`config.mk`:
```
export PLATFORM = asap7
export DESIGN_NAME = id_ex_stage
export DESIGN_NICKNAME = d
export VERILOG_FILES = /design/src/rtl/id_ex_stage.sv
export SDC_FILE = /design/constraint.sdc
export NUM_CORES = 1
export LEC_CHECK = 0
export BUFFER_PORTS_ARGS = -buffer_cell BUFx2_ASAP7_75t_R
export CAP_MARGIN = 30
export CORE_MARGIN = 1
export CORE_UTILIZATION = 49
export CORNER = BC
export DETAILED_ROUTE_END_ITERATION = 6
export PLACE_DENSITY_LB_ADDON = 0.3
export SLEW_MARGIN = 20
export SYNTH_ARGS = -nofsm -noshare
export SYNTH_HDL_FRONTEND = slang
export SYNTH_SLANG_ARGS = --single-unit
```
`constraint.sdc`:
```
# times in ps, capacitances in fF
create_clock -name clk -period 275 [get_ports clk]
set_input_delay 55 -clock clk [delete_from_list [all_inputs] [get_ports clk]]
set_output_delay 55 -clock clk [all_outputs]
set_load 0.5 [all_outputs]
```
`src/rtl/id_ex_stage.sv`:
```
// ID/EX pipeline register with load-use bubble insertion, writeback capture
// bypass, EX operand forwarding muxes and a saturating bubble counter.
//
// Handshake: stall_if_id is the only upstream handshake. While it is high the
// PC and IF/ID register must hold, so the ID instruction is presented again on
// the next cycle. The EX register accepts the ID instruction on any edge where
// flush, stall_ext and the load-use hazard are all low; flush wins over
// stall_ext, which wins over the hazard.
module id_ex_stage (
  input  logic        clk,
  input  logic        rst_n,
  input  logic        id_valid,
  input  logic [4:0]  id_read_reg1,
  input  logic [4:0]  id_read_reg2,
  input  logic [4:0]  id_write_reg,
  input  logic        id_reg_write,
  input  logic        id_mem_read,
  input  logic        id_mem_write,
  input  logic        id_alu_src,
  input  logic [3:0]  id_alu_op,
  input  logic [63:0] id_rd1,
  input  logic [63:0] id_rd2,
  input  logic [63:0] id_imm,
  input  logic        wb_reg_write,
  input  logic [4:0]  wb_write_reg,
  input  logic [63:0] wb_data,
  input  logic [63:0] exMem_alu_result,
  input  logic        forwardA,
  input  logic        forwardB,
  input  logic        flush,
  input  logic        stall_ext,
  output logic        ex_valid,
  output logic        ex_reg_write,
  output logic        ex_mem_read,
  output logic        ex_mem_write,
  output logic [4:0]  ex_read_reg1,
  output logic [4:0]  ex_read_reg2,
  output logic [4:0]  ex_write_reg,
  output logic [3:0]  ex_alu_op,
  output logic [63:0] ex_opA,
  output logic [63:0] ex_opB,
  output logic [63:0] ex_store_data,
  output logic        stall_if_id,
  output logic [15:0] bubble_count,
  output logic        dbg_state
);

  typedef enum logic {ST_RUN = 1'b0, ST_BUBBLE = 1'b1} state_t;

  state_t      state_q;
  logic        ex_alu_src_q;
  logic [63:0] rd1_q;
  logic [63:0] rd2_q;
  logic [63:0] imm_q;
  logic [15:0] bubble_q;

  logic        hz;
  logic        cap_byp1;
  logic        cap_byp2;
  logic        wb_hit1;
  logic        wb_hit2;
  logic [63:0] fwd_b;

  // Hazard, capture-bypass and operand-forwarding decode; x0 never matches.
  always_comb begin
    hz = ex_valid && ex_mem_read && (ex_write_reg != 5'd0) && id_valid &&
         ((ex_write_reg == id_read_reg1) || (ex_write_reg == id_read_reg2));
    cap_byp1 = wb_reg_write && (wb_write_reg != 5'd0) && (wb_write_reg == id_read_reg1);
    cap_byp2 = wb_reg_write && (wb_write_reg != 5'd0) && (wb_write_reg == id_read_reg2);
    wb_hit1  = wb_reg_write && (wb_write_reg != 5'd0) && (wb_write_reg == ex_read_reg1);
    wb_hit2  = wb_reg_write && (wb_write_reg != 5'd0) && (wb_write_reg == ex_read_reg2);
    ex_opA   = forwardA ? exMem_alu_result : (wb_hit1 ? wb_data : rd1_q);
    fwd_b    = forwardB ? exMem_alu_result : (wb_hit2 ? wb_data : rd2_q);
    ex_store_data = fwd_b;
    ex_opB   = ex_alu_src_q ? imm_q : fwd_b;
    // A hazard can only be live in RUN: a bubble leaves ex_valid low.
    stall_if_id = !flush && (stall_ext || (hz && (state_q == ST_RUN)));
  end

  assign bubble_count = bubble_q;
  assign dbg_state    = state_q;

  // Pipeline register and RUN/BUBBLE sequencing, priority flush > stall_ext > hazard.
  always_ff @(posedge clk or negedge rst_n) begin
    if (!rst_n) begin
      state_q      <= ST_RUN;
      ex_valid     <= 1'b0;
      ex_reg_write <= 1'b0;
      ex_mem_read  <= 1'b0;
      ex_mem_write <= 1'b0;
      ex_alu_src_q <= 1'b0;
      ex_read_reg1 <= 5'd0;
      ex_read_reg2 <= 5'd0;
      ex_write_reg <= 5'd0;
      ex_alu_op    <= 4'd0;
      rd1_q        <= 64'd0;
      rd2_q        <= 64'd0;
      imm_q        <= 64'd0;
      bubble_q     <= 16'd0;
    end else if (flush) begin
      // Squash: bubble without counting it as a load-use bubble.
      state_q      <= ST_RUN;
      ex_valid     <= 1'b0;
      ex_reg_write <= 1'b0;
      ex_mem_read  <= 1'b0;
      ex_mem_write <= 1'b0;
    end else if (stall_ext) begin
      // Downstream hold: everything keeps its value.
      state_q      <= state_q;
    end else if (hz && (state_q == ST_RUN)) begin
      state_q      <= ST_BUBBLE;
      ex_valid     <= 1'b0;
      ex_reg_write <= 1'b0;
      ex_mem_read  <= 1'b0;
      ex_mem_write <= 1'b0;
      if (bubble_q != 16'hFFFF) begin
        bubble_q <= bubble_q + 16'd1;
      end
    end else begin
      state_q      <= ST_RUN;
      ex_valid     <= id_valid;
      ex_reg_write <= id_reg_write;
      ex_mem_read  <= id_mem_read;
      ex_mem_write <= id_mem_write;
      ex_alu_src_q <= id_alu_src;
      ex_read_reg1 <= id_read_reg1;
      ex_read_reg2 <= id_read_reg2;
      ex_write_reg <= id_write_reg;
      ex_alu_op    <= id_alu_op;
      rd1_q        <= cap_byp1 ? wb_data : id_rd1;
      rd2_q        <= cap_byp2 ? wb_data : id_rd2;
      imm_q        <= id_imm;
    end
  end

endmodule
```
==> impl_metrics.toml, run 1 <==
[power]
seqPwrFrac = 0.338
p_sw_frac = 0.320
power.density_cell_area_nw_per_um2 = 12300
total_power_mw = 4.00
power.clock.fraction = 0.261
power.share.combinational = 0.400
p_int_mw = 2.72
power_leakage_nw = 187
power.ir.vdd_worst_uv = 6750
p_switching_mw = 1.28

[critical_path]
crit_path_top_delay_cell = "DFFASRHQNx1"
setup.reg_to_reg.worst_slack_ps = 1
worst_path_most_repeated_cell = "BUFx6f"
cp.buffers_inverters = 3
critPathLaunch = "ex_read_reg2[3]"
worst_r2r_startpoint = "ex_write_reg[0]"
crit_path_start_kind = "flip-flop"
crit_path_cell_trace = "XOR2x2, AND5x2, BUFx6f, BUFx6f, AND3x1, AO21x1, OA222x2, BUFx2"
crit_path_max_incr_delay_ps = 47
critPathTopFamily = "simple AND/OR/NAND/NOR gates"
critical_path_arrival_ps = 296
timing.setup.critical_path_class = "flip-flop to primary output"
category_of_the_worst_setup_path_capture_point = "primary output"
crit_fanout = 7
endpoint_required_time_on_the_critical_path_ps = 220

[logic_synthesis]
syn-cell-area_um2 = 249
synthArstFlopShare = 1.00
yosysTopAreaCellShare = 0.355
synthDominantAreaCellType = "DFFASRHQNx1"
synth_top_cells_by_count = "343 x AND3x1, 333 x AO21x1, 261 x OA21x2, 233 x DFFASRHQNx1, 178 x BUFx2"
yosys-top-cells-area = "DFFASRHQNx1 35%, AND3x1 12%, AO21x1 12%"
synthMostInstantiatedCell = "AND3x1"
synthDistinctLibCells = 30
synth_top_flop_cell = "DFFASRHQNx1"
syn_area_per_cell_um2 = 0.126
synth-seq-cells = 233
seq_area_frac_synth = 0.355
yosys_warnings = 1
netlist_instances = 1983

[cells_and_area]
n_fill_cell = 2681
reg_top3 = "imm_q: 64 flops, rd1_q: 64 flops, rd2_q: 64 flops"
area_growth_pct = 29.9
drive_gt1_frac = 0.447
postLayoutCoreUtil = 0.642
antenna_cells_inserted = 0
layout.cells.non_filler = 2959
nets = 3143
finalInstanceArea_um2 = 324

[timing]
fin_ws_ps = -76.1
setup_total_negative_slack_ps = -13011
timing.final.hold_violations = 0
finalWorstPathRequiredPeriod_ps = 351
report.final.slew_viol_count = 0
rsz0062_at_grt = "true"
final.setup_skew_ps = 6.15
setup_violations = 193
max_freq_mhz = 2850
timing.max_slew.rel_slack = 0.558
final.period_utilization = 1.28
tightestPinTransition_ps = 141

[route]
num_vias = 24447
finalWirelength_um = 8540
detailroute.wirelength.m4_um = 1450
drt_iter0_markers = 645
detail_route.drc_violations = 0
detail_route.first_pass.iterations = 4
wl_m2_um = 2600
wire_per_inst_um = 2.89
drt-vias-per-instance = 8.26
wl_m3_um = 4030
postRouteAntennaNets = 0

[clock_network]
cts-buffers-inserted = 15
cts_tree = "done"
clk_latency_ps = 66
clock_tree.root_cell = "BUFx8"
cts.sink_count = 233
htree_levels = 1
cts_max_path_buffers = 3
cts.reportedPaths.clkPinSlew_ps = 14

[global_route]
grt.total_usage = 0.162
grt_start_max_net_pins = 65
grt_first_pass_wirelength_um = 12500
vias_in_the_first_global_route = 21959
globalRouteOverflowTotal = 0

[hold_path]
hold_path_startpoint = "id_valid"
hold_path_class = "input pin to flip-flop"

[placed_design]
routabilityCongestion = 0.602
dpl.hpwl_um = 6290
port_buffers = 588
placed_cell_area_um2 = 308
post-place-cells = 2898

[floorplan]
row_count = 83
placeable_core_area_um2 = 505
die_area_um2 = 603
effective_utilization_at_floorplan = 0.494
pin_count = 589
floorplan.die.width_um = 24.5
dieHeight_um = 24.5

[status]
run_status = "finished, violations left"
violations = "negative setup slack"

[job]
drv_cap = 0
area by class of cell:
| type | count | area [um^2] | area share |
|---|---|---|---|
| multi-input cells | 1367 | 138 | 0.426 |
| inverters | 174 | 7.64 | 0.0236 |
| flip-flops and latches | 233 | 88.3 | 0.273 |
| repair buffers | 763 | 69.0 | 0.213 |
| clock buffers | 19 | 5.25 | 0.0162 |
| well taps | 166 | 4.84 | 0.0150 |
| tie cells | 233 | 10.2 | 0.0315 |
| clock inverters | 4 | 0.656 | 0.00203 |
power groups by stage:
| stage | registers [mW] | clock network [mW] | logic, mW |
|---|---|---|---|
| finish | 1.35 | 1.04 | 1.60 |
| global route | 1.36 | 1.08 | 1.65 |
| CTS | 1.35 | 1.05 | 1.58 |
| detailed placement | 1.37 | 0 | 1.48 |
| global placement | 1.37 | 0 | 1.47 |
| floorplan | 1.36 | 0 | 0.981 |
metal layers:
| layer | GRT usage | share of wire |
|---|---|---|
| M2 | 0.361 | 0.30 |
| M3 | 0.323 | 0.47 |
| M4 | 0.0617 | 0.17 |
| M5 | 0.0523 | 0.054 |
| M6 | 0 | 0 |
| M7 | 0 | 0 |
repair_timing:
action | in CTS | in global routing
hold endpoints to repair | 21 | 2
hold buffers | 5 | 1
pin swaps | 80 | 38
resized for setup | 214 | 18
endpoints found under the setup margin | 193 | 193
cloned | 16 | 3
setup buffers | 10 | 6
cells in the final DEF, fill, tap and decap left out, drive strengths merged, types with 10 or more instances in the layout:
cell         n
OR2         69
XNOR2       33
BUF        782
OAI21       64
AND3       343
TIEHI      233
OA222       63
OR3         70
INV        177
AOI21       65
AO21       343
XOR2        10
OA21       261
DFFASRHQN  233
worst reg2reg max path: cells and delay by family (launching register included):
family / cells / stage delay [ps]
AOI/OAI and AO/OA: 2 / 41
xor gates and xnor gates: 1 / 30
buffers and inverters: 3 / 81
DFF: 1 / 54
and+or+nand+nor: 2 / 61
path summary, 6_finish.rpt:
check                                   endpoint  cells after the start
worst min register to register  bubble_count[15]                      1
max in group asynchronous              imm_q[24]                      4
worst min-delay path                    ex_valid                      2
worst max-delay path                   ex_opB[3]                      8
worst max register to register         imm_q[38]                      8
min in group asynchronous              imm_q[50]                      3
logic make-up after synthesis:
| group | count (synthesis) | share of synthesized area |
|---|---|---|
| and+or+nand+nor | 523 | 0.186 |
| xor gates and xnor gates | 43 | 0.0277 |
| AOI/OAI and AO/OA | 801 | 0.335 |
| buffers and inverters | 382 | 0.0963 |
| DFF | 233 | 0.355 |
| other | 1 | 0.000176 |
per-stage QoR:
stage,hold slack (ps),worst slack (ps)
3_3_place_gp,39.4,-30.1
3_5_place_dp,39.6,-32.3
6_report,3.05,-76.1
5_1_grt,0.126,-84.6
4_1_cts,1.04,-75.5
2_1_floorplan,37.8,2.95
Note: power is estimated with default switching activity, not from simulation.
==> run 2, diff against run 1 <==
PLACE_DENSITY = 0.81   (was default)
PLACE_DENSITY_LB_ADDON = default   (was 0.3)
clock period = 301 ps   (was 275 ps; I/O delays follow)
==> run 2 against run 1 <==
  * The run still ends with negative setup slack unresolved
  * Count of clock-buffer cells in the layout rose by 2
  * Sequential share of layout area rose by 0.51 points
  * Hold slack barely moved
  * Core utilization fell by 1.2 points
  * Non-clock buffer count fell by 32
  * Clock power fell by 11%
==> impl_metrics.toml, run 2 (synthesized netlist as in run 1, its figures left out) <==
[timing]
rsz0062_at_grt = "true"
timing.max_slew.rel_slack = 0.568
finalWorstPathRequiredPeriod_ps = 360
fin_ws_ps = -58.8
report.final.slew_viol_count = 0
final.period_utilization = 1.20
max_freq_mhz = 2780
finalHoldWorstSlack_ps = 3.08
setup_total_negative_slack_ps = -8934
timing.final.hold_violations = 0
final.setup_skew_ps = 8.40
setup_violations = 193
tightestPinTransition_ps = 138

[global_route]
grt_first_pass_wirelength_um = 12300
grt.total_usage = 0.158
globalRouteOverflowTotal = 0
gr-usage-m2 = 0.356
globalRoute.busiestLayer = "M2"
global_route.usage.m4 = 0.0601
grt_start_max_net_pins = 65
grt_util_m3 = 0.310
vias_in_the_first_global_route = 21738

[critical_path]
crit_fanout = 26
timing.setup.critical_path_class = "flip-flop to primary output"
crit_path_max_incr_delay_ps = 47
critical_path_arrival_ps = 300
ff2ff_path_depth = 6
endpoint_required_time_on_the_critical_path_ps = 241
category_of_the_worst_setup_path_capture_point = "primary output"
crit_path_top_delay_cell = "DFFASRHQNx1"
crit_path_cell_trace = "XOR2x2, AND5x2, BUFx12f, AND3x1, AO21x1, OA222x2, BUFx3"
crit_path_start_kind = "flip-flop"

[cells_and_area]
postLayoutCoreUtil = 0.630
layout.cells.non_filler = 2927
mostFrequentLayoutCells = "492 x BUFx2, 343 x AND3x1, 332 x AO21x1"
area_growth_pct = 27.6
antenna_cells_inserted = 0
nets = 3110
leading_cell_type_in_the_layout_fill_and_taps_excluded = "BUFx2"
reg_top3 = "imm_q: 64 flops, rd1_q: 64 flops, rd2_q: 64 flops"
drive_gt1_frac = 0.440

[clock_network]
cts.reportedPaths.clkPinSlew_ps = 18
cts_tree = "done"
htree_levels = 1
clk_latency_ps = 67
cts_max_path_buffers = 3
clock_tree.root_cell = "BUFx8"
cts-buffers-inserted = 14
cts.sink_count = 233

[floorplan]
dieHeight_um = 24.5
floorplan.die.width_um = 24.5
pin_count = 589
row_count = 83
die_area_um2 = 603
effective_utilization_at_floorplan = 0.494
placeable_core_area_um2 = 505

[power]
power.clock.fraction = 0.259
p_int_mw = 2.44
power_leakage_nw = 178
power.share.combinational = 0.397
seqPwrFrac = 0.344
p_sw_frac = 0.318
p_switching_mw = 1.14
power.ir.vdd_worst_uv = 6220
power.density_cell_area_nw_per_um2 = 11300

[route]
detail_route.drc_violations = 0
finalWirelength_um = 8320
detail_route.first_pass.iterations = 4
wire_per_inst_um = 2.84
drt_iter0_markers = 588
num_vias = 24252
drt-vias-per-instance = 8.29
postRouteAntennaNets = 0

[job]
drv_cap = 0

[status]
run_status = "finished, violations left"
violations = "negative setup slack"

[hold_path]
worst_hold_path_depth = 2
hold_path_class = "input pin to flip-flop"

[placed_design]
post-place-cells = 2891
routabilityCongestion = 0.615
dpl.hpwl_um = 6230
port_buffers = 588
[run 2: critical path, delay by kind of cell, from the launching register on]
family | cells | cell delay [ps]
simple gates | 2 | 64
xor+xnor | 1 | 28
compound gates | 2 | 41
flops | 1 | 47
buf+inv | 2 | 33
[run 2: area by class of cell]
| cell class | count | area (um^2) |
|---|---|---|
| Clock buffer | 21 | 5.34 |
| Clock inverter | 2 | 0.437 |
| Fill cell | 2542 | 187 |
| Inverter | 174 | 7.64 |
| Multi-Input combinational cell | 1367 | 138 |
| Sequential cell | 233 | 88.3 |
| Tap cell | 166 | 4.84 |
| Tie cell | 233 | 10.2 |
| Timing Repair Buffer | 731 | 63.2 |
[run 2: final timing paths]
| check | startpoint | endpoint | slack [ps] |
|---|---|---|---|
| worst max-delay path | ex_read_reg2[0] | ex_opB[21] | -59 |
| worst min-delay path | id_mem_write | ex_mem_write | 3 |
| worst max register to register | ex_write_reg[2] | rd2_q[30] | 21 |
| worst min register to register | bubble_count[15] | bubble_count[15] | 42 |
| max in group asynchronous | rst_n | imm_q[44] | 202 |
| min in group asynchronous | rst_n | bubble_count[11] | 12 |
[run 2: timing repair]
item,in CTS,in global routing
endpoints found under the hold margin,0,8
pin swaps,15,28
endpoints found under the setup margin,193,193
cloned,4,4
resized for setup,60,76
hold buffers,0,2
setup buffers,1,2
[run 2: routing by layer]
metal	wire length, um	vias to the layer above
M2	2490	12718
M3	3860	2750
M4	1500	436
M1	-	8346
M6	2	0
M5	464	2
M7	0	-
[run 2: through the flow]
step / setup WS, ps / area [um^2] / power (mW)
2_1_floorplan: 18.5 / 259 / 2.14
3_3_place_gp: -12.3 / 307 / 2.59
3_5_place_dp: -15.2 / 307 / 2.60
4_1_cts: -54.2 / 315 / 3.54
5_1_grt: -65.1 / 318 / 3.66
6_report: -58.8 / 318 / 3.58
[run 2: power groups by stage]
stage / logic (mW) / registers (mW) / clock network (mW)
after floorplan: 0.896 / 1.24 / 0
after global placement: 1.34 / 1.25 / 0
after detailed placement: 1.35 / 1.25 / 0
after CTS: 1.38 / 1.23 / 0.927
after global routing: 1.47 / 1.24 / 0.958
final: 1.42 / 1.23 / 0.925
==> run 3, diff against run 2 <==
SKIP_LAST_GASP = 1   (was default)
==> run 3 against run 2 <==
  * The flow still finishes with violations (negative setup slack)
  * Non-clock buffer count is 19 higher
  * Via count up 0.67%
  * Highest routed layer unchanged
  * Cell area rose by 0.98%
  * Register-to-register slack worse by 7 ps
  * Sequential share of layout area fell by 0.27 points
  * Final cell count up 0.65%
  * Fmax is 0.83% higher
  * Power increased by 0.45%
  * Count of clock-buffer cells in the layout did not move
  * Clock power about the same
==> impl_metrics.toml, run 3 (synthesized netlist as in run 1, its figures left out) <==
[critical_path]
crit_path_cell_trace = "XOR2x2, AND5x2, BUFx6f, BUFx6f, AND3x1, AO21x1, OA222x2, BUFx3"
timing.setup.critical_path_class = "flip-flop to primary output"
crit_path_max_incr_delay_ps = 46
crit_path_start_kind = "flip-flop"
worst_path_most_repeated_cell = "BUFx6f"
crit_fanout = 7
category_of_the_worst_setup_path_capture_point = "primary output"
critical_path_arrival_ps = 297
endpoint_required_time_on_the_critical_path_ps = 241
crit_path_top_delay_cell = "DFFASRHQNx1"

[cells_and_area]
antenna_cells_inserted = 0
leading_cell_type_in_the_layout_fill_and_taps_excluded = "BUFx2"
finalInstanceArea_um2 = 321
area_growth_pct = 28.8
n_fill_cell = 2525
layout.cells.non_filler = 2946
reg_top3 = "imm_q: 64 flops, rd1_q: 64 flops, rd2_q: 64 flops"
drive_gt1_frac = 0.444
nets = 3129
mostFrequentLayoutCells = "499 x BUFx2, 343 x AND3x1, 332 x AO21x1"

[power]
power.ir.vdd_worst_uv = 6260
power.density_cell_area_nw_per_um2 = 11200
power_leakage_nw = 183

[route]
wire_per_inst_um = 2.87
num_vias = 24415
detail_route.first_pass.iterations = 4
finalWirelength_um = 8450
drt_iter0_markers = 567
detail_route.drc_violations = 0
postRouteAntennaNets = 0
drt-vias-per-instance = 8.29

[placed_design]
routabilityCongestion = 0.615
placed_cell_area_um2 = 307
post-place-cells = 2891
placement.setup.worst_slack_ps = -15.2
port_buffers = 588
dpl.hpwl_um = 6230

[timing]
report.final.slew_viol_count = 0
setup_total_negative_slack_ps = -8983
finalWorstPathRequiredPeriod_ps = 357
timing.max_slew.rel_slack = 0.506
finalHoldWorstSlack_ps = 2.96
rsz0062_at_grt = "true"
max_freq_mhz = 2800
final.setup_skew_ps = 7.98
fin_ws_ps = -55.8
timing.final.hold_violations = 0
final.period_utilization = 1.19
setup_violations = 192
tightestPinTransition_ps = 158

[status]
violations = "negative setup slack"
run_status = "finished, violations left"

[global_route]
grt.total_usage = 0.158
grt_first_pass_wirelength_um = 12300
grt_start_max_net_pins = 65
globalRouteOverflowTotal = 0
vias_in_the_first_global_route = 21718

[clock_network]
htree_levels = 1
cts-buffers-inserted = 14
clk_latency_ps = 67
cts.reportedPaths.clkPinSlew_ps = 20
cts_tree = "done"
cts.sink_count = 233
cts_max_path_buffers = 3
clock_tree.root_cell = "BUFx8"

[job]
drv_cap = 0

[floorplan]
effective_utilization_at_floorplan = 0.494
row_count = 83
dieHeight_um = 24.5
die_area_um2 = 603
pin_count = 589
floorplan.die.width_um = 24.5
placeable_core_area_um2 = 505

[hold_path]
hold_path_class = "input pin to async pin"
==> run 3: cell types whose count changed in the layout (fill, tap and decap cells not counted) <==
cell	change
BUFx12f	+6
BUFx4f	-1
BUFx2	+7
BUFx6f	+9
BUFx3	-2
==> run 3: path summary, 6_finish.rpt <==
kind                                   from               end  slack [ps]  cells past startpoint
max reg2reg                 ex_write_reg[0]         rd2_q[30]          14                      7
min in group clk               id_mem_write      ex_mem_write           4                      2
max in group asynchronous             rst_n          rd2_q[9]         179                      3
min                                   rst_n  bubble_count[10]           3                      2
min reg2reg                bubble_count[15]  bubble_count[15]          41                      1
max                         ex_read_reg2[0]         ex_opB[0]         -56                      8
==> run 3: cell type report <==
| type | instances | area, um^2 | share of cell area |
|---|---|---|---|
| well taps | 166 | 4.84 | 0.0151 |
| inverters | 174 | 7.64 | 0.0238 |
| repair buffers | 750 | 66.3 | 0.207 |
| flip-flops and latches | 233 | 88.3 | 0.275 |
| clock buffers | 21 | 5.34 | 0.0166 |
| clock inverters | 2 | 0.437 | 0.00136 |
| tie cells | 233 | 10.2 | 0.0318 |
| multi-input cells | 1367 | 138 | 0.429 |
==> run 3: metrics by stage <==
step	total power [mW]	utilization
after floorplan	2.14	-
after global placement	2.59	0.608
after detailed placement	2.60	0.608
after CTS	3.53	0.622
after global routing	3.68	0.636
final	3.59	0.636
==> run 3: critical path: cells and delay by family (launching register included) <==
family	cells	cell delay (ps)
simple gates	2	61
xor+xnor	1	28
compound gates	2	43
buf+inv	3	47
flops	1	46
==> run 3: where the power goes <==
part	internal, mW	total (mW)	switching [mW]
Combinational	0.807	1.43	0.627
Sequential	1.14	1.23	0.0869
Clock	0.497	0.927	0.430
==> run 3: timing repair <==
| item | 4_1_cts | 5_1_grt |
|---|---|---|
| setup buffers | 1 | 12 |
| hold buffers | 0 | 2 |
| pin swaps | 15 | 56 |
| hold endpoints to repair | 0 | 8 |
| cloned | 4 | 13 |
| endpoints found under the setup margin | 193 | 193 |
| gates resized for setup | 17 | 142 |
==> run 3: routing by layer <==
metal | up-vias | GRT usage | wire [um]
M1 | 8384 | - | -
M2 | 12778 | 0.356 | 2520
M3 | 2805 | 0.309 | 3950
M4 | 444 | 0.0600 | 1520
M5 | 4 | 0.0544 | 465
M6 | 0 | 0 | 4
M7 | - | 0 | 0
